This design was run with a modified .lib file in place of the original IHP SG13G2 PDK's. Gate delays, capacitances and power were changed (see the excerpt below), so these are not the results of the original IHP SG13G2. The PDK's .lef, .gds and wire RC files are unchanged.

==> config.mk <==
export PLATFORM = ihp-sg13g2
export DESIGN_NAME = io_port_bank
export DESIGN_NICKNAME = d
export VERILOG_FILES = /design/src/rtl/io_port_bank.sv
export SDC_FILE = /design/constraint.sdc
export NUM_CORES = 1
export LEC_CHECK = 0
export ABC_AREA = 1
export BUFFER_PORTS_ARGS = -buffer_cell sg13g2_buf_1
export CAP_MARGIN = 20
export CORE_MARGIN = 20
export CORE_UTILIZATION = 40
export CTS_CLUSTER_DIAMETER = 150
export DETAILED_ROUTE_END_ITERATION = 12
export GPL_ROUTABILITY_DRIVEN = 0
export LIB_FILES = /design/modified/sg13g2_stdcell_typ_1p20V_25C.lib
export SLEW_MARGIN = 30
export SYNTH_ARGS = -nofsm -noshare
export SYNTH_HDL_FRONTEND = slang
export SYNTH_SLANG_ARGS = --single-unit
==> constraint.sdc <==
create_clock -name clk -period 5.8 [get_ports clk]
set_clock_uncertainty 0.1 [all_clocks]
set_input_delay 0.29 -clock clk [delete_from_list [all_inputs] [get_ports clk]]
set_output_delay 0.29 -clock clk [all_outputs]
set_load 0.01 [all_outputs]
==> src/rtl/io_port_bank.sv <==
// Memory-mapped I/O bank: GPIO out/in, free-running timer with compare flag,
// and an 8N1 UART transmitter fed by a small TX FIFO.
module io_port_bank #(
    parameter int CLKS_PER_BIT   = 104,
    parameter int FIFO_DEPTH_LOG = 2,
    parameter int GPIO_OUT_W     = 8,
    parameter int GPIO_IN_W      = 8
) (
    input  logic                  clk,
    input  logic                  resetb,
    input  logic [7:0]            io_addr,
    input  logic                  io_en,
    input  logic                  io_we,
    input  logic [31:0]           io_data_write,
    output logic [31:0]           io_data_read,
    output logic [GPIO_OUT_W-1:0] gpio_out,
    input  logic [GPIO_IN_W-1:0]  gpio_in,
    output logic                  uart_tx,
    output logic                  timer_irq
);

    localparam int DEPTH  = 1 << FIFO_DEPTH_LOG;
    localparam int PTR_W  = FIFO_DEPTH_LOG;
    localparam int CNT_W  = FIFO_DEPTH_LOG + 1;
    localparam int BAUD_W = (CLKS_PER_BIT > 1) ? $clog2(CLKS_PER_BIT) : 1;
    localparam logic [BAUD_W-1:0] BAUD_LAST = BAUD_W'(CLKS_PER_BIT - 1);

    localparam logic [5:0] A_GPIO_OUT  = 6'd0;
    localparam logic [5:0] A_GPIO_IN   = 6'd1;
    localparam logic [5:0] A_TIMER     = 6'd2;
    localparam logic [5:0] A_TIMER_CMP = 6'd3;
    localparam logic [5:0] A_UART_TX   = 6'd4;
    localparam logic [5:0] A_UART_STAT = 6'd5;
    localparam logic [5:0] A_IRQ_STAT  = 6'd6;

    typedef enum logic [1:0] {S_IDLE, S_START, S_DATA, S_STOP} uart_state_t;

    logic [5:0]            word;
    logic                  wr_en, rd_en;
    logic                  unused_addr_bits;

    logic [GPIO_OUT_W-1:0] gpio_out_q;
    logic [GPIO_IN_W-1:0]  sync1_q, sync2_q;
    logic [31:0]           timer_q, timer_d;
    logic [31:0]           cmp_q;
    logic                  irq_q, irq_d;
    logic                  ovf_q, ovf_d;

    logic [7:0]            mem_q [DEPTH];
    logic [PTR_W-1:0]      wr_ptr_q, rd_ptr_q;
    logic [CNT_W-1:0]      count_q, count_d;
    logic                  fifo_full, fifo_empty, push_req, push, pop;

    uart_state_t           state_q;
    logic [BAUD_W-1:0]     baud_q;
    logic [2:0]            bit_q;
    logic [7:0]            shift_q;
    logic                  tx_q;
    logic                  tx_idle;

    assign word             = io_addr[7:2];
    assign unused_addr_bits = ^io_addr[1:0];
    assign wr_en            = io_en && io_we;
    assign rd_en            = io_en && !io_we;

    assign fifo_full  = (count_q == CNT_W'(DEPTH));
    assign fifo_empty = (count_q == '0);
    assign push_req   = wr_en && (word == A_UART_TX);
    assign push       = push_req && !fifo_full;
    // The shifter takes a byte whenever it is idle or finishing a stop bit.
    assign pop        = !fifo_empty &&
                        ((state_q == S_IDLE) || (state_q == S_STOP && baud_q == BAUD_LAST));
    assign tx_idle    = fifo_empty && (state_q == S_IDLE);

    always_comb begin
        timer_d = timer_q + 32'd1;
        if (wr_en && word == A_TIMER) timer_d = io_data_write;

        irq_d = irq_q;
        if (wr_en && word == A_IRQ_STAT && io_data_write[0]) irq_d = 1'b0;
        if (timer_q == cmp_q) irq_d = 1'b1;

        ovf_d = ovf_q;
        if (wr_en && word == A_IRQ_STAT && io_data_write[2]) ovf_d = 1'b0;
        if (push_req && fifo_full) ovf_d = 1'b1;

        count_d = count_q;
        if (push && !pop)      count_d = count_q + CNT_W'(1);
        else if (!push && pop) count_d = count_q - CNT_W'(1);
    end

    always_ff @(posedge clk) begin
        if (!resetb) begin
            gpio_out_q <= '0;
            sync1_q    <= '0;
            sync2_q    <= '0;
            timer_q    <= '0;
            cmp_q      <= 32'hFFFF_FFFF;
            irq_q      <= 1'b0;
            ovf_q      <= 1'b0;
            wr_ptr_q   <= '0;
            rd_ptr_q   <= '0;
            count_q    <= '0;
        end else begin
            sync1_q <= gpio_in;
            sync2_q <= sync1_q;
            timer_q <= timer_d;
            irq_q   <= irq_d;
            ovf_q   <= ovf_d;
            count_q <= count_d;
            if (wr_en && word == A_GPIO_OUT)  gpio_out_q <= io_data_write[GPIO_OUT_W-1:0];
            if (wr_en && word == A_TIMER_CMP) cmp_q      <= io_data_write;
            if (push) wr_ptr_q <= wr_ptr_q + PTR_W'(1);
            if (pop)  rd_ptr_q <= rd_ptr_q + PTR_W'(1);
        end
    end

    always_ff @(posedge clk) begin
        if (push) mem_q[wr_ptr_q] <= io_data_write[7:0];
    end

    // UART shifter; tx_q is updated together with each state change.
    always_ff @(posedge clk) begin
        if (!resetb) begin
            state_q <= S_IDLE;
            baud_q  <= '0;
            bit_q   <= '0;
            shift_q <= '0;
            tx_q    <= 1'b1;
        end else begin
            case (state_q)
                S_IDLE: begin
                    baud_q <= '0;
                    if (!fifo_empty) begin
                        shift_q <= mem_q[rd_ptr_q];
                        state_q <= S_START;
                        tx_q    <= 1'b0;
                    end
                end
                S_START: begin
                    if (baud_q == BAUD_LAST) begin
                        baud_q  <= '0;
                        bit_q   <= '0;
                        state_q <= S_DATA;
                        tx_q    <= shift_q[0];
                    end else begin
                        baud_q <= baud_q + BAUD_W'(1);
                    end
                end
                S_DATA: begin
                    if (baud_q == BAUD_LAST) begin
                        baud_q <= '0;
                        if (bit_q == 3'd7) begin
                            state_q <= S_STOP;
                            tx_q    <= 1'b1;
                        end else begin
                            bit_q   <= bit_q + 3'd1;
                            shift_q <= {1'b0, shift_q[7:1]};
                            tx_q    <= shift_q[1];
                        end
                    end else begin
                        baud_q <= baud_q + BAUD_W'(1);
                    end
                end
                S_STOP: begin
                    if (baud_q == BAUD_LAST) begin
                        baud_q <= '0;
                        if (!fifo_empty) begin
                            shift_q <= mem_q[rd_ptr_q];
                            state_q <= S_START;
                            tx_q    <= 1'b0;
                        end else begin
                            state_q <= S_IDLE;
                        end
                    end else begin
                        baud_q <= baud_q + BAUD_W'(1);
                    end
                end
                default: begin
                    state_q <= S_IDLE;
                    tx_q    <= 1'b1;
                end
            endcase
        end
    end

    always_comb begin
        io_data_read = '0;
        if (rd_en) begin
            case (word)
                A_GPIO_OUT:  io_data_read = 32'(gpio_out_q);
                A_GPIO_IN:   io_data_read = 32'(sync2_q);
                A_TIMER:     io_data_read = timer_q;
                A_TIMER_CMP: io_data_read = cmp_q;
                A_UART_STAT: io_data_read = (32'(count_q) << 3) | {29'd0, ovf_q, tx_idle, fifo_full};
                A_IRQ_STAT:  io_data_read = {31'd0, irq_q};
                default:     io_data_read = '0;
            endcase
        end
    end

    assign gpio_out  = gpio_out_q;
    assign uart_tx   = tx_q;
    assign timer_irq = irq_q;

endmodule

==> ihp-sg13g2_excerpts/config.mk <==
# Some lines of ihp-sg13g2/config.mk
# The design's config.mk overrides what is set with ?=.
export DONT_USE_CELLS += \
sg13g2_lgcp_1 \
sg13g2_sighold \
sg13g2_slgcp_1 \
sg13g2_dfrbp_2
export CORE_MARGIN ?= 17.5
export PLACE_DENSITY ?= 0.65
export MIN_ROUTING_LAYER    ?= Metal2
export MAX_ROUTING_LAYER    ?= Metal5
==> ihp-sg13g2_excerpts/tech.lef <==
# Some lines of ihp-sg13g2/lef/sg13g2_tech.lef
LAYER Metal2
  TYPE ROUTING ;
  DIRECTION VERTICAL ;
  PITCH 0.48 ;
  WIDTH 0.20 ;
END Metal2
LAYER Metal3
  TYPE ROUTING ;
  DIRECTION HORIZONTAL ;
  PITCH 0.42 ;
  WIDTH 0.20 ;
END Metal3
LAYER Metal4
  TYPE ROUTING ;
  DIRECTION VERTICAL ;
  PITCH 0.48 ;
  WIDTH 0.20 ;
END Metal4
LAYER Metal5
  TYPE ROUTING ;
  DIRECTION HORIZONTAL ;
  PITCH 0.42 ;
  WIDTH 0.20 ;
END Metal5
# Some lines of ihp-sg13g2/lef/sg13g2_stdcell.lef
SITE CoreSite
  CLASS CORE ;
  SIZE 0.48 BY 3.78 ;
END CoreSite
==> ihp-sg13g2_excerpts/setRC.tcl <==
# Some lines of ihp-sg13g2/setRC.tcl
# kohm/um and pF/um, for estimates until the routed wires are extracted.
set_layer_rc -layer Metal2 -resistance 2.53519E-03 -capacitance 1.69121E-04
set_layer_rc -layer Metal3 -resistance 1.54329E-03 -capacitance 1.82832E-04
set_layer_rc -layer Metal4 -resistance 6.31424E-04 -capacitance 1.66454E-04
set_layer_rc -layer Metal5 -resistance 6.84051E-04 -capacitance 8.57431E-05
set_wire_rc -signal -resistance 2.07259E-03 -capacitance 1.73072E-04
set_wire_rc -clock -resistance 2.48603E-03 -capacitance 1.44812E-04
==> ihp-sg13g2_excerpts/modified/cells.lib <==
/* modified .lib (not the original values) */
/* An excerpt, not the whole library; the values are the modified ones that the flow read. Cells:
   for some kinds of gate, the type with the most instances after synthesis (run 1). Some cells of
   the worst setup path after layout (run 1) are included. Some of that path's arcs have their delay
   table, with only the index points near the path's slews and loads. The other tables are samples,
   cut to their first index points. Other cells, attributes and tables are omitted. */
/* /design/modified/sg13g2_stdcell_typ_1p20V_25C.lib (modified) */
library (sg13g2_stdcell_typ_1p20V_25C) {
  delay_model : table_lookup;
  capacitive_load_unit (1,pf);
  leakage_power_unit : "1pW";
  time_unit : "1ns";
  voltage_unit : "1V";
  input_threshold_pct_fall : 50;
  input_threshold_pct_rise : 50;
  nom_voltage : 1.2;
  output_threshold_pct_fall : 50;
  output_threshold_pct_rise : 50;
  slew_lower_threshold_pct_fall : 20;
  slew_lower_threshold_pct_rise : 20;
  slew_upper_threshold_pct_fall : 80;
  slew_upper_threshold_pct_rise : 80;
  power_lut_template (POWER_7x7ds1) {
    variable_1 : input_transition_time;
    variable_2 : total_output_net_capacitance;
  }
  lu_table_template (TIMING_DELAY_7x7ds1) {
    variable_1 : input_net_transition;
    variable_2 : total_output_net_capacitance;
  }
  power_lut_template (passive_POWER_7x1ds1) {
    variable_1 : input_transition_time;
  }
  cell (sg13g2_a21oi_1) {
    area : 9.072;
    cell_leakage_power : 165.992;
    pin (Y) {
      direction : "output";
      function : "!((A1*A2)+B1)";
      timing () {
        related_pin : "A1";
        timing_sense : negative_unate;
        timing_type : combinational;
        cell_rise (TIMING_DELAY_7x7ds1) {
          index_1 ("0.0186, 0.0966");
          index_2 ("0.001, 0.0234");
          values ( \
            "0.0455029, 0.173342", \
            "0.0704684, 0.204827" \
          );
        }
      }
      internal_power () {
        related_pin : "B1";
        rise_power (POWER_7x7ds1) {
          index_1 ("0.0186, 0.0966, 0.174");
          index_2 ("0.001, 0.0234, 0.039");
          values ( \
            "0.00257959, 0.00309428, 0.0030468", \
            "0.00251122, 0.00280801, 0.00286326", \
            "0.00268836, 0.00271996, 0.0027884" \
          );
        }
      }
    }
    pin (A1) {
      direction : "input";
      capacitance : 0.00319476;
    }
    pin (A2) {
      direction : "input";
      capacitance : 0.00323246;
    }
    pin (B1) {
      direction : "input";
      capacitance : 0.00305099;
    }
  }
  cell (sg13g2_and2_1) {
    area : 9.072;
    cell_leakage_power : 337.145;
    pin (X) {
      direction : "output";
      function : "(A*B)";
      timing () {
        related_pin : "A";
        timing_sense : positive_unate;
        timing_type : combinational;
        cell_rise (TIMING_DELAY_7x7ds1) {
          index_1 ("0.0186, 0.0966");
          index_2 ("0.001, 0.0234, 0.039");
          values ( \
            "0.052375, 0.106715, 0.14124", \
            "0.0778049, 0.132914, 0.167379" \
          );
        }
      }
    }
    pin (A) {
      direction : "input";
      capacitance : 0.00358501;
    }
    pin (B) {
      direction : "input";
      capacitance : 0.00357593;
    }
  }
  cell (sg13g2_buf_1) {
    area : 7.2576;
    cell_leakage_power : 157.753;
    pin (X) {
      direction : "output";
      function : "A";
      timing () {
        related_pin : "A";
        timing_sense : positive_unate;
        timing_type : combinational;
        cell_rise (TIMING_DELAY_7x7ds1) {
          index_1 ("0.0186, 0.0966");
          index_2 ("0.001, 0.0234");
          values ( \
            "0.0367787, 0.0853331", \
            "0.061401, 0.110429" \
          );
        }
      }
    }
    pin (A) {
      direction : "input";
      capacitance : 0.0024671;
    }
  }
  cell (sg13g2_dfrbpq_1) {
    area : 48.9888;
    cell_leakage_power : 1021.03;
    pin (Q) {
      direction : "output";
      function : "IQ";
      timing () {
        related_pin : "CLK";
        timing_sense : non_unate;
        timing_type : rising_edge;
        cell_rise (TIMING_DELAY_7x7ds1) {
          index_1 ("0.0186, 0.0966, 0.174");
          index_2 ("0.0234, 0.039");
          values ( \
            "0.225987, 0.270169", \
            "0.264896, 0.309197", \
            "0.290955, 0.335244" \
          );
        }
      }
    }
    pin (CLK) {
      direction : "input";
      capacitance : 0.00307434;
      internal_power () {
        rise_power (passive_POWER_7x1ds1) {
          index_1 ("0.0186, 0.0966, 0.174");
          values ( \
            "0.015576, 0.0150313, 0.0150685" \
          );
        }
      }
    }
    pin (D) {
      direction : "input";
      capacitance : 0.00157578;
    }
    pin (RESET_B) {
      direction : "input";
      capacitance : 0.00564619;
    }
    ff (IQ,IQN) {
      clear : "RESET_B'";
      clocked_on : "CLK";
      next_state : "D";
    }
  }
  cell (sg13g2_inv_1) {
    area : 5.4432;
    cell_leakage_power : 148.688;
    pin (Y) {
      direction : "output";
      function : "!(A)";
      timing () {
        related_pin : "A";
        timing_sense : negative_unate;
        timing_type : combinational;
        cell_rise (TIMING_DELAY_7x7ds1) {
          index_1 ("0.0186, 0.0966, 0.174");
          index_2 ("0.001, 0.0234, 0.039");
          values ( \
            "0.0285849, 0.118007, 0.17811", \
            "0.0553684, 0.177057, 0.239555", \
            "0.0687484, 0.223832, 0.293619" \
          );
        }
      }
    }
    pin (A) {
      direction : "input";
      capacitance : 0.00266673;
    }
  }
  cell (sg13g2_nand2_1) {
    area : 7.2576;
    cell_leakage_power : 112.931;
    pin (Y) {
      direction : "output";
      function : "!(A*B)";
    }
    pin (A) {
      direction : "input";
      capacitance : 0.00412688;
    }
    pin (B) {
      direction : "input";
      capacitance : 0.00425871;
    }
  }
  cell (sg13g2_nand3_1) {
    area : 9.072;
    pin (Y) {
      direction : "output";
      function : "!(A*B*C)";
      timing () {
        related_pin : "C";
        timing_sense : negative_unate;
        timing_type : combinational;
        cell_fall (TIMING_DELAY_7x7ds1) {
          index_1 ("0.0966, 0.174");
          index_2 ("0.001, 0.0234, 0.039");
          values ( \
            "0.0779193, 0.210337, 0.29816", \
            "0.0938957, 0.235172, 0.324151" \
          );
        }
      }
    }
    pin (A) {
      direction : "input";
      capacitance : 0.00411807;
    }
    pin (B) {
      direction : "input";
      capacitance : 0.00430357;
    }
    pin (C) {
      direction : "input";
      capacitance : 0.00426021;
    }
  }
  cell (sg13g2_nor2_1) {
    area : 7.2576;
    cell_leakage_power : 206.48;
    pin (Y) {
      direction : "output";
      function : "!(A+B)";
    }
    pin (A) {
      direction : "input";
      capacitance : 0.00304068;
    }
    pin (B) {
      direction : "input";
      capacitance : 0.00291906;
    }
  }
  cell (sg13g2_nor3_2) {
    area : 16.3296;
    pin (Y) {
      direction : "output";
      function : "!(A+B+C)";
      timing () {
        related_pin : "C";
        timing_sense : negative_unate;
        timing_type : combinational;
        cell_rise (TIMING_DELAY_7x7ds1) {
          index_1 ("0.0966, 0.174, 0.3294, 0.6408");
          index_2 ("0.001, 0.0468");
          values ( \
            "0.0723085, 0.294153", \
            "0.0871427, 0.325986", \
            "0.107524, 0.38772", \
            "0.136976, 0.488704" \
          );
        }
      }
    }
    pin (A) {
      direction : "input";
      capacitance : 0.00575969;
    }
    pin (B) {
      direction : "input";
      capacitance : 0.0057518;
    }
    pin (C) {
      direction : "input";
      capacitance : 0.00557185;
    }
  }
  cell (sg13g2_o21ai_1) {
    area : 9.072;
    cell_leakage_power : 340.662;
    pin (Y) {
      direction : "output";
      function : "!((A1+A2)*B1)";
      timing () {
        related_pin : "A2";
        timing_sense : negative_unate;
        timing_type : combinational;
        cell_rise (TIMING_DELAY_7x7ds1) {
          index_1 ("0.0186, 0.0966, 0.174, 0.3294");
          index_2 ("0.001, 0.0234");
          values ( \
            "0.0502961, 0.186073", \
            "0.0755918, 0.216713", \
            "0.0933461, 0.246644", \
            "0.11896, 0.302283" \
          );
        }
      }
      internal_power () {
        related_pin : "B1";
        rise_power (POWER_7x7ds1) {
          index_1 ("0.0186, 0.0966, 0.174");
          index_2 ("0.001, 0.0234");
          values ( \
            "0.00189875, 0.00247455", \
            "0.0017268, 0.00220992", \
            "0.00189305, 0.00204774" \
          );
        }
      }
    }
    pin (A1) {
      direction : "input";
      capacitance : 0.00401214;
    }
    pin (A2) {
      direction : "input";
      capacitance : 0.00397531;
    }
    pin (B1) {
      direction : "input";
      capacitance : 0.00381946;
    }
  }
  cell (sg13g2_or2_1) {
    area : 9.072;
    cell_leakage_power : 228.641;
    pin (X) {
      direction : "output";
      function : "(A+B)";
      timing () {
        related_pin : "A";
        timing_sense : positive_unate;
        timing_type : combinational;
        cell_rise (TIMING_DELAY_7x7ds1) {
          index_1 ("0.0186, 0.0966");
          index_2 ("0.001, 0.0234");
          values ( \
            "0.0479117, 0.10399", \
            "0.0795008, 0.136024" \
          );
        }
      }
    }
    pin (A) {
      direction : "input";
      capacitance : 0.00234531;
    }
    pin (B) {
      direction : "input";
      capacitance : 0.00218226;
    }
  }
  cell (sg13g2_tiehi) {
    area : 7.2576;
    cell_leakage_power : 153.295;
    pin (L_HI) {
      direction : "output";
      function : "1";
    }
  }
  cell (sg13g2_xor2_1) {
    area : 14.5152;
    cell_leakage_power : 495.31;
    pin (X) {
      direction : "output";
      function : "(A^B)";
      timing () {
        related_pin : "A";
        timing_sense : non_unate;
        timing_type : combinational;
        cell_rise (TIMING_DELAY_7x7ds1) {
          index_1 ("0.0186, 0.0966");
          index_2 ("0.001, 0.0234, 0.039");
          values ( \
            "0.0751695, 0.244054, 0.359722", \
            "0.111795, 0.286422, 0.402467" \
          );
        }
      }
    }
    pin (A) {
      direction : "input";
      capacitance : 0.00614744;
    }
    pin (B) {
      direction : "input";
      capacitance : 0.0054951;
    }
  }
}
The following results are with the modified .lib, not the original.
The excerpt's cells in the synthesized netlist (run 1)

Instances and area:

| cell             | count | total area (sq um) |
|---|---|---|
| dfrbpq_1         | 152   | 7,446.3 |
| o21ai_1          | 150   | 1,360.8 |
| inv_1            | 133   | 723.9 |
| a21oi_1          | 114   | 1,034.2 |
| nor2_1           | 70    | 508.0 |
| nand2_1          | 63    | 457.2 |
| buf_1            | 50    | 362.9 |
| xor2_1           | 23    | 333.8 |
| and2_1           | 19    | 172.4 |
| nand3_1          | 15    | 136.1 |
| nor3_2           | 5     | 81.6 |
| or2_1            | 1     | 9.1 |
| tiehi            | 1     | 7.3 |
| other types (12) | 135   | 1,560.6 |
| all cells        | 931   | 14,194.3 |

Slew, load and delay along the final worst setup path (run 1)

Loads are pin plus wire capacitance. Wire resistance can move a delay away from a plain table lookup.

Path kind: reg2reg
Clock arrival at the launching flip-flop: 0.2690 ns

Arcs:

| cell     | timing arc | transitions  | input wire delay (ns) | slew at the input (ns) | output load (pF) | cell delay (ns) | arrival at the output (ns) |
|---|---|---|---|---|---|---|---|
| dfrbpq_1 | CLK -> Q   | rise -> rise | 0.0000                | 0.0183                 | 0.0338           | 0.2550          | 0.5240 |
| nand3_1  | C -> Y     | rise -> fall | 0.0007                | 0.1454                 | 0.0222           | 0.2188          | 0.7435 |
| nor3_2   | C -> Y     | fall -> rise | 0.0002                | 0.1967                 | 0.0164           | 0.1723          | 0.9160 |
| nand4_1  | A -> Y     | rise -> fall | 0.0002                | 0.1595                 | 0.0247           | 0.2883          | 1.2045 |
| nor3_2   | C -> Y     | fall -> rise | 0.0005                | 0.2811                 | 0.0204           | 0.2146          | 1.4196 |
| nand4_1  | A -> Y     | rise -> fall | 0.0002                | 0.1963                 | 0.0242           | 0.2989          | 1.7187 |
| nor3_2   | C -> Y     | fall -> rise | 0.0004                | 0.2813                 | 0.0265           | 0.2498          | 1.9689 |
| nand4_1  | A -> Y     | rise -> fall | 0.0004                | 0.2341                 | 0.0249           | 0.3176          | 2.2870 |
| nor3_2   | C -> Y     | fall -> rise | 0.0002                | 0.2932                 | 0.0195           | 0.2118          | 2.4989 |
| nand4_1  | A -> Y     | rise -> fall | 0.0003                | 0.1921                 | 0.0220           | 0.2786          | 2.7778 |
| nor3_2   | C -> Y     | fall -> rise | 0.0005                | 0.2659                 | 0.0221           | 0.2204          | 2.9987 |
| nand2_1  | A -> Y     | rise -> fall | 0.0004                | 0.2043                 | 0.0166           | 0.1582          | 3.1574 |
| o21ai_1  | A2 -> Y    | fall -> rise | 0.0001                | 0.1295                 | 0.0050           | 0.1092          | 3.2667 |
| nand2_1  | A -> Y     | rise -> fall | 0.0000                | 0.0847                 | 0.0052           | 0.0657          | 3.3324 |
| a21oi_1  | A1 -> Y    | fall -> rise | 0.0000                | 0.0482                 | 0.0026           | 0.0644          | 3.3969 |

Arrival time: 3.3969 ns
Data required time: 5.8369 ns
Setup slack: 2.4400 ns

The following results are with the modified .lib, not the original.
==> flow_metrics.env, run 1 <==
export IMPL_status="finished, violations left"
export IMPL_violations="max-fanout violations"
export IMPL_coreArea_um2=34900
export IMPL_yosys_warnings=1
export IMPL_first_pass_iters=5
export IMPL_postRouteAntennaNets=0
export IMPL_setup_tns_ns=0
export IMPL_leakage_uw=2.91
export IMPL_required_ns=5.84
export IMPL_antenna_found_initial=0
export IMPL_synth_seq_cells=152
export IMPL_clockRootBuffer="buf_8"
export IMPL_syn_inst=931
export IMPL_clockBufferDepth=3
export IMPL_worstSetupEndpointType="register"
export IMPL_nNetsFinal=1289
export IMPL_cts_setup_buffers=0
export IMPL_maxCapViolations=0
export IMPL_setup_viol=0
export IMPL_ys_top_cells_by_area="dfrbpq_1 (52%), o21ai_1 (9.6%), a21oi_1 (7.3%)"
export IMPL_clk_pin_slew_ns=0.02
export IMPL_cts_sinks=152
export IMPL_fin_ws_ns=2.44
export IMPL_startpoint_type="register"
export IMPL_ctsResizeCount=0
export IMPL_synth_top_area_share=0.525
export IMPL_drc=0
export IMPL_max_freq_ghz=0.298
export IMPL_routed_wl_um=29300
export IMPL_placementRows=49
export IMPL_p_per_area_nw_per_um2=235
export IMPL_worst_hold_slack_ns=0.0421
export IMPL_overflow=0
export IMPL_grt_setup_unrepaired="no"
export IMPL_peakVddDrop_mv=3.68
export IMPL_die_area_um2=52200
export IMPL_metal2Wirelength_um=15300
export IMPL_syn_cell_area_um2=14200
export IMPL_worst_setup_path_type="reg2reg"
export IMPL_min_delay_path_class="in2reg"
export IMPL_min_period_ns=3.36
export IMPL_dp_slack_ns=2.45
export IMPL_route_metal3_wl_um=13200
export IMPL_htreeDepth=5
export IMPL_clock_latency_ns=0.27
export IMPL_avgRoutedWirePerCell_um=23.6
export IMPL_synthDistinctLibCells=25
export IMPL_grt_max_degree=17
export IMPL_synth_top_cells_by_count="dfrbpq_1 (152), o21ai_1 (150), inv_1 (133)"
export IMPL_yosysSeqAreaShare=0.525
export IMPL_grt_pass1_vias=7045
export IMPL_fin_crit_sh=0.579
export IMPL_worst_pin_slew_ns=0.541
export IMPL_fp_dieH_um=228
export IMPL_cp_arrival_ns=3.40
export IMPL_avgViaCountPerCell=5.49
export IMPL_start_util=0.407
export IMPL_slew_viol_final=0
export IMPL_cts_tree="built"
export IMPL_postCtsHoldBufs=0
export IMPL_relSlewSlack=0.784
export IMPL_drt_initial_drc_count=342
export IMPL_grtUsageTotal=0.0766
export IMPL_grt_pass1_wl_um=46200
export IMPL_drive_gt1_frac=0.0499
export IMPL_dp_hpwl_um=23000
export IMPL_report_power_total_uw=4140
export IMPL_hold_viol_final=0
export IMPL_n_antenna_cell=0
export IMPL_synth_most_common_cell="dfrbpq_1"
export IMPL_port_buffers=91
export IMPL_fanout_violations=1
export IMPL_route_metal4_wl_um=813
export IMPL_vias=6821
export IMPL_path_max_fanout=6
export IMPL_syn2layout_area_growth_pct=23.9
export IMPL_avgSynthCellArea_um2=15.2
export IMPL_numCtsBuffers=49
export IMPL_nWellTaps=0
export IMPL_synth_top_area_cell="dfrbpq_1"
export IMPL_ios=94
export IMPL_ys_flop_type="dfrbpq_1"
export IMPL_fp_dieW_um=228
==> layout make-up <==
class	count	area (um2)
Fill cell	2036	17300
Sequential cell	152	7450
Inverter	133	724
Tie cell	152	1100
Clock buffer	57	1580
Multi-Input combinational cell	593	5610
Timing Repair Buffer	156	1130
==> kinds of logic after synthesis <==
family | synth area share
other | 0.000511
AOI/OAI and AO/OA | 0.220
buffers and inverters | 0.0799
DFF | 0.525
xor gates and xnor gates | 0.0429
and+or+nand+nor | 0.132
==> power by group <==
| part | switching (uW) | internal [uW] |
|---|---|---|
| clock network | 385 | 1350 |
| logic | 187 | 115 |
| registers | 23.7 | 2080 |
| total | 595 | 3540 |
==> per-stage QoR <==
stage / area (um2) / cells / util
floorplan: 15300 / 1082 / -
global placement: 16000 / 1186 / 0.459
detailed placement: 16000 / 1186 / 0.459
CTS: 17600 / 1243 / 0.505
global route: 17600 / 1243 / 0.505
finish: 17600 / 1243 / 0.505
==> cells in the final DEF, fill, tap and decap left out <==
cell type,count
nand3_1,15
dfrbpq_1,152
a21o_1,10
buf_2,8
nor2b_1,2
nor2_1,70
nand2_1,63
tiehi,152
nand4_1,8
nor3_1,10
o21ai_1,150
inv_1,133
a21oi_1,114
xnor2_1,19
buf_16,16
a22oi_1,42
or2_1,1
nor4_1,8
buf_1,156
nor3_2,5
xor2_1,23
and2_1,19
nand2b_1,22
buf_8,33
a221oi_1,10
and4_1,1
and3_1,1
==> sequential cells by signal, summed over array words and instances, names as in the netlist, 3 cells and up, named ones only <==
name      flops
shift_q       8
bit_q         3
mem_q        32
gpio_out      8
count_q       3
timer_q      32
baud_q        7
sync2_q       8
cmp_q        32
sync1_q       8
==> path summary, 6_finish.rpt <==
path              startpoint  slack, ns           to  depth (start not counted)
hold reg to reg   sync1_q[1]       0.15   sync2_q[1]                          1
setup reg to reg  timer_q[0]       2.44  timer_q[30]                         14
hold / removal    gpio_in[2]       0.04   sync1_q[2]                          2
setup / recovery  timer_q[0]       2.44  timer_q[30]                         14
==> metal layers <==
layer   up-vias  GRT usage  part of all wire
Metal5        -          0                 0
Metal4        0          0             0.028
Metal3      116      0.124              0.45
Metal2     2985      0.190              0.52
Metal1     3720          -                 -
==> critical path, stage by stage (launching register included) <==
cell and delay (ns):
dfrbpq_1 0.25, nand3_1 0.22, nor3_2 0.17, nand4_1 0.29, nor3_2 0.21, nand4_1 0.30, nor3_2 0.25, nand4_1 0.32
nor3_2 0.21, nand4_1 0.28, nor3_2 0.22, nand2_1 0.16, o21ai_1 0.11, nand2_1 0.07, a21oi_1 0.06
Power figures use the tool's default switching activity.
==> run 2, diff against run 1 <==
Clock period 5.8 ns to 3.37 ns, I/O delays scaled along.
The following results are with the modified .lib, not the original.
==> run 2 against run 1 <==
Effect of this change: the flow still finishes with violations (max-fanout violations); sequential share of layout area shrank 1.2 points; setup slack got worse by 2.1 ns; final area increased by 2.9%; largest cell class unchanged.
==> flow_metrics.env, run 2 (synthesis gave the netlist of run 1 again) <==
export IMPL_status="finished, violations left"
export IMPL_violations="max-fanout violations"
export IMPL_hold_viol_final=0
export IMPL_path_cells="nand3_1 > nor3_2 > nand4_1 > nor3_2 > nand4_1 > buf_1 > nor3_2 > nand4_1 > nor3_2 > nand4_1 > buf_2 > nor3_2 > nand4_1 > or2_1 > a21oi_1"
export IMPL_relSlewSlack=0.803
export IMPL_leakage_uw=2.83
export IMPL_drive_gt1_frac=0.0495
export IMPL_start_util=0.407
export IMPL_path_buf_inv=2
export IMPL_startpoint_type="register"
export IMPL_peakVddDrop_mv=7.22
export IMPL_antenna_found_initial=0
export IMPL_slew_viol_final=0
export IMPL_nWellTaps=0
export IMPL_grt_setup_unrepaired="no"
export IMPL_busiest_layer="Metal2"
export IMPL_p_per_area_nw_per_um2=395
export IMPL_rr_startpoint="timer_q[0]"
export IMPL_avgViaCountPerCell=5.46
export IMPL_overflow=0
export IMPL_metal4_usage=0.000339
export IMPL_worst_setup_path_type="reg2reg"
export IMPL_setup_viol=0
export IMPL_crit_path_max_incr_delay_ns=0.29
export IMPL_final_common_cell="buf_1"
export IMPL_cp_depth=15
export IMPL_metal2_usage=0.187
export IMPL_required_ns=3.41
export IMPL_coreArea_um2=34900
export IMPL_n_antenna_cell=0
export IMPL_ctsResizeCount=0
export IMPL_layout_cells_non_filler=1274
export IMPL_layout_common_cells="buf_1 (155), dfrbpq_1 (152), tiehi (152)"
export IMPL_clockRootBuffer="buf_8"
export IMPL_clockBufferDepth=3
export IMPL_cp_startpoint="timer_q[0]"
export IMPL_clk_pin_slew_ns=0.02
export IMPL_die_area_um2=52200
export IMPL_fin_crit_sh=0.890
export IMPL_placementRows=49
export IMPL_grt_pass1_wl_um=46200
export IMPL_postRouteAntennaNets=0
export IMPL_avgRoutedWirePerCell_um=23.3
export IMPL_setup_tns_ns=0
export IMPL_ios=94
export IMPL_routed_wl_um=29700
export IMPL_utilization=0.519
export IMPL_worst_pin_slew_ns=0.493
export IMPL_grt_max_degree=17
export IMPL_grt_pass1_vias=7121
export IMPL_r2r_cells=15
export IMPL_numCtsBuffers=49
export IMPL_dp_cells=1184
export IMPL_r2r_end="timer_q[31]"
export IMPL_fanout_violations=1
export IMPL_drc=0
export IMPL_crit_slowest_cell="nand4_1"
export IMPL_reg_largest_list="cmp_q x32, mem_q x32, timer_q x32"
export IMPL_first_pass_iters=4
export IMPL_worstSetupEndpointType="register"
export IMPL_cts_sinks=152
export IMPL_fillers=2028
export IMPL_path_max_fanout=6
export IMPL_nNetsFinal=1320
export IMPL_cp_arrival_ns=3.04
export IMPL_fp_dieH_um=228
export IMPL_vias=6962
export IMPL_grtUsageTotal=0.0766
export IMPL_drt_initial_drc_count=280
export IMPL_min_period_ns=3.00
export IMPL_syn2layout_area_growth_pct=27.5
export IMPL_htreeDepth=5
export IMPL_fp_dieW_um=228
export IMPL_cp_top_family="simple AND/OR/NAND/NOR gates"
export IMPL_maxCapViolations=0
export IMPL_port_buffers=91
export IMPL_min_delay_path_class="in2reg"
export IMPL_dp_hpwl_um=23100
export IMPL_timing_reg2reg_setup_slack_ns=0.37
export IMPL_max_freq_ghz=0.333
export IMPL_cts_tree="built"
export IMPL_grtUsagemetal3=0.126
export IMPL_endpoint="timer_q[31]"
export IMPL_clock_latency_ns=0.27
[run 2: cell count changes in the layout (fill, tap and decap cells not counted), sizes merged]
cell / delta
dlygate4sd3: +31
[run 2: final cells by class]
| class | instances | area, um2 | share of cell area |
|---|---|---|---|
| tie cells | 152 | 1100 | 0.0610 |
| repair buffers | 187 | 1640 | 0.0906 |
| multi-input cells | 593 | 5610 | 0.310 |
| clock buffers | 57 | 1580 | 0.0871 |
| flip-flops and latches | 152 | 7450 | 0.411 |
| inverters | 133 | 724 | 0.0400 |
[run 2: worst min-delay path by stage]
stage / from / to / slack [ns] / depth (start not counted)
global placement: sync1_q[4] / sync2_q[4] / 0.14 / 1
floorplan: sync1_q[0] / sync2_q[0] / 0.14 / 1
detailed placement: sync1_q[2] / sync2_q[2] / 0.14 / 1
CTS: io_data_write[11] / timer_q[11] / 0.006 / 3
global route: io_data_write[11] / timer_q[11] / 0.002 / 3
finish: io_data_write[11] / timer_q[11] / 0.02 / 3
[run 2: routing by layer]
| metal | part of all wire | wire (um) |
|---|---|---|
| Metal2 | 0.52 | 15400 |
| Metal3 | 0.45 | 13400 |
| Metal4 | 0.032 | 936 |
| Metal5 | 0 | 0 |
[run 2: per-stage QoR]
stage | instance area, um2 | power (uW) | hold slack (ns) | worst slack [ns]
2_1_floorplan | 15300 | 4020 | 0.143 | 0.673
3_3_place_gp | 16000 | 4150 | 0.144 | 0.325
3_5_place_dp | 16000 | 4150 | 0.145 | 0.270
4_1_cts | 18100 | 7170 | 0.00577 | 0.234
5_1_grt | 18100 | 7320 | 0.00195 | 0.110
6_report | 18100 | 7150 | 0.0178 | 0.369
[run 2: worst register-to-register path, delay by kind of cell, from the launching register on]
family	cells	stage delay [ns]
compound gates	1	0.07
buf+inv	2	0.19
flops	1	0.24
simple gates	12	2.28
[run 2: timing repair]
item / 4_1_cts / 5_1_grt
endpoints found under the setup margin: 0 / 4
setup buffers: 0 / 2
hold endpoints to repair: 47 / 0
hold buffers: 31 / 0
[run 2: where the power goes]
group          internal (uW)  total (uW)  switching [uW]
combinational            223         546             323
sequential              3580        3620            40.2
clock                   2320        2980             658
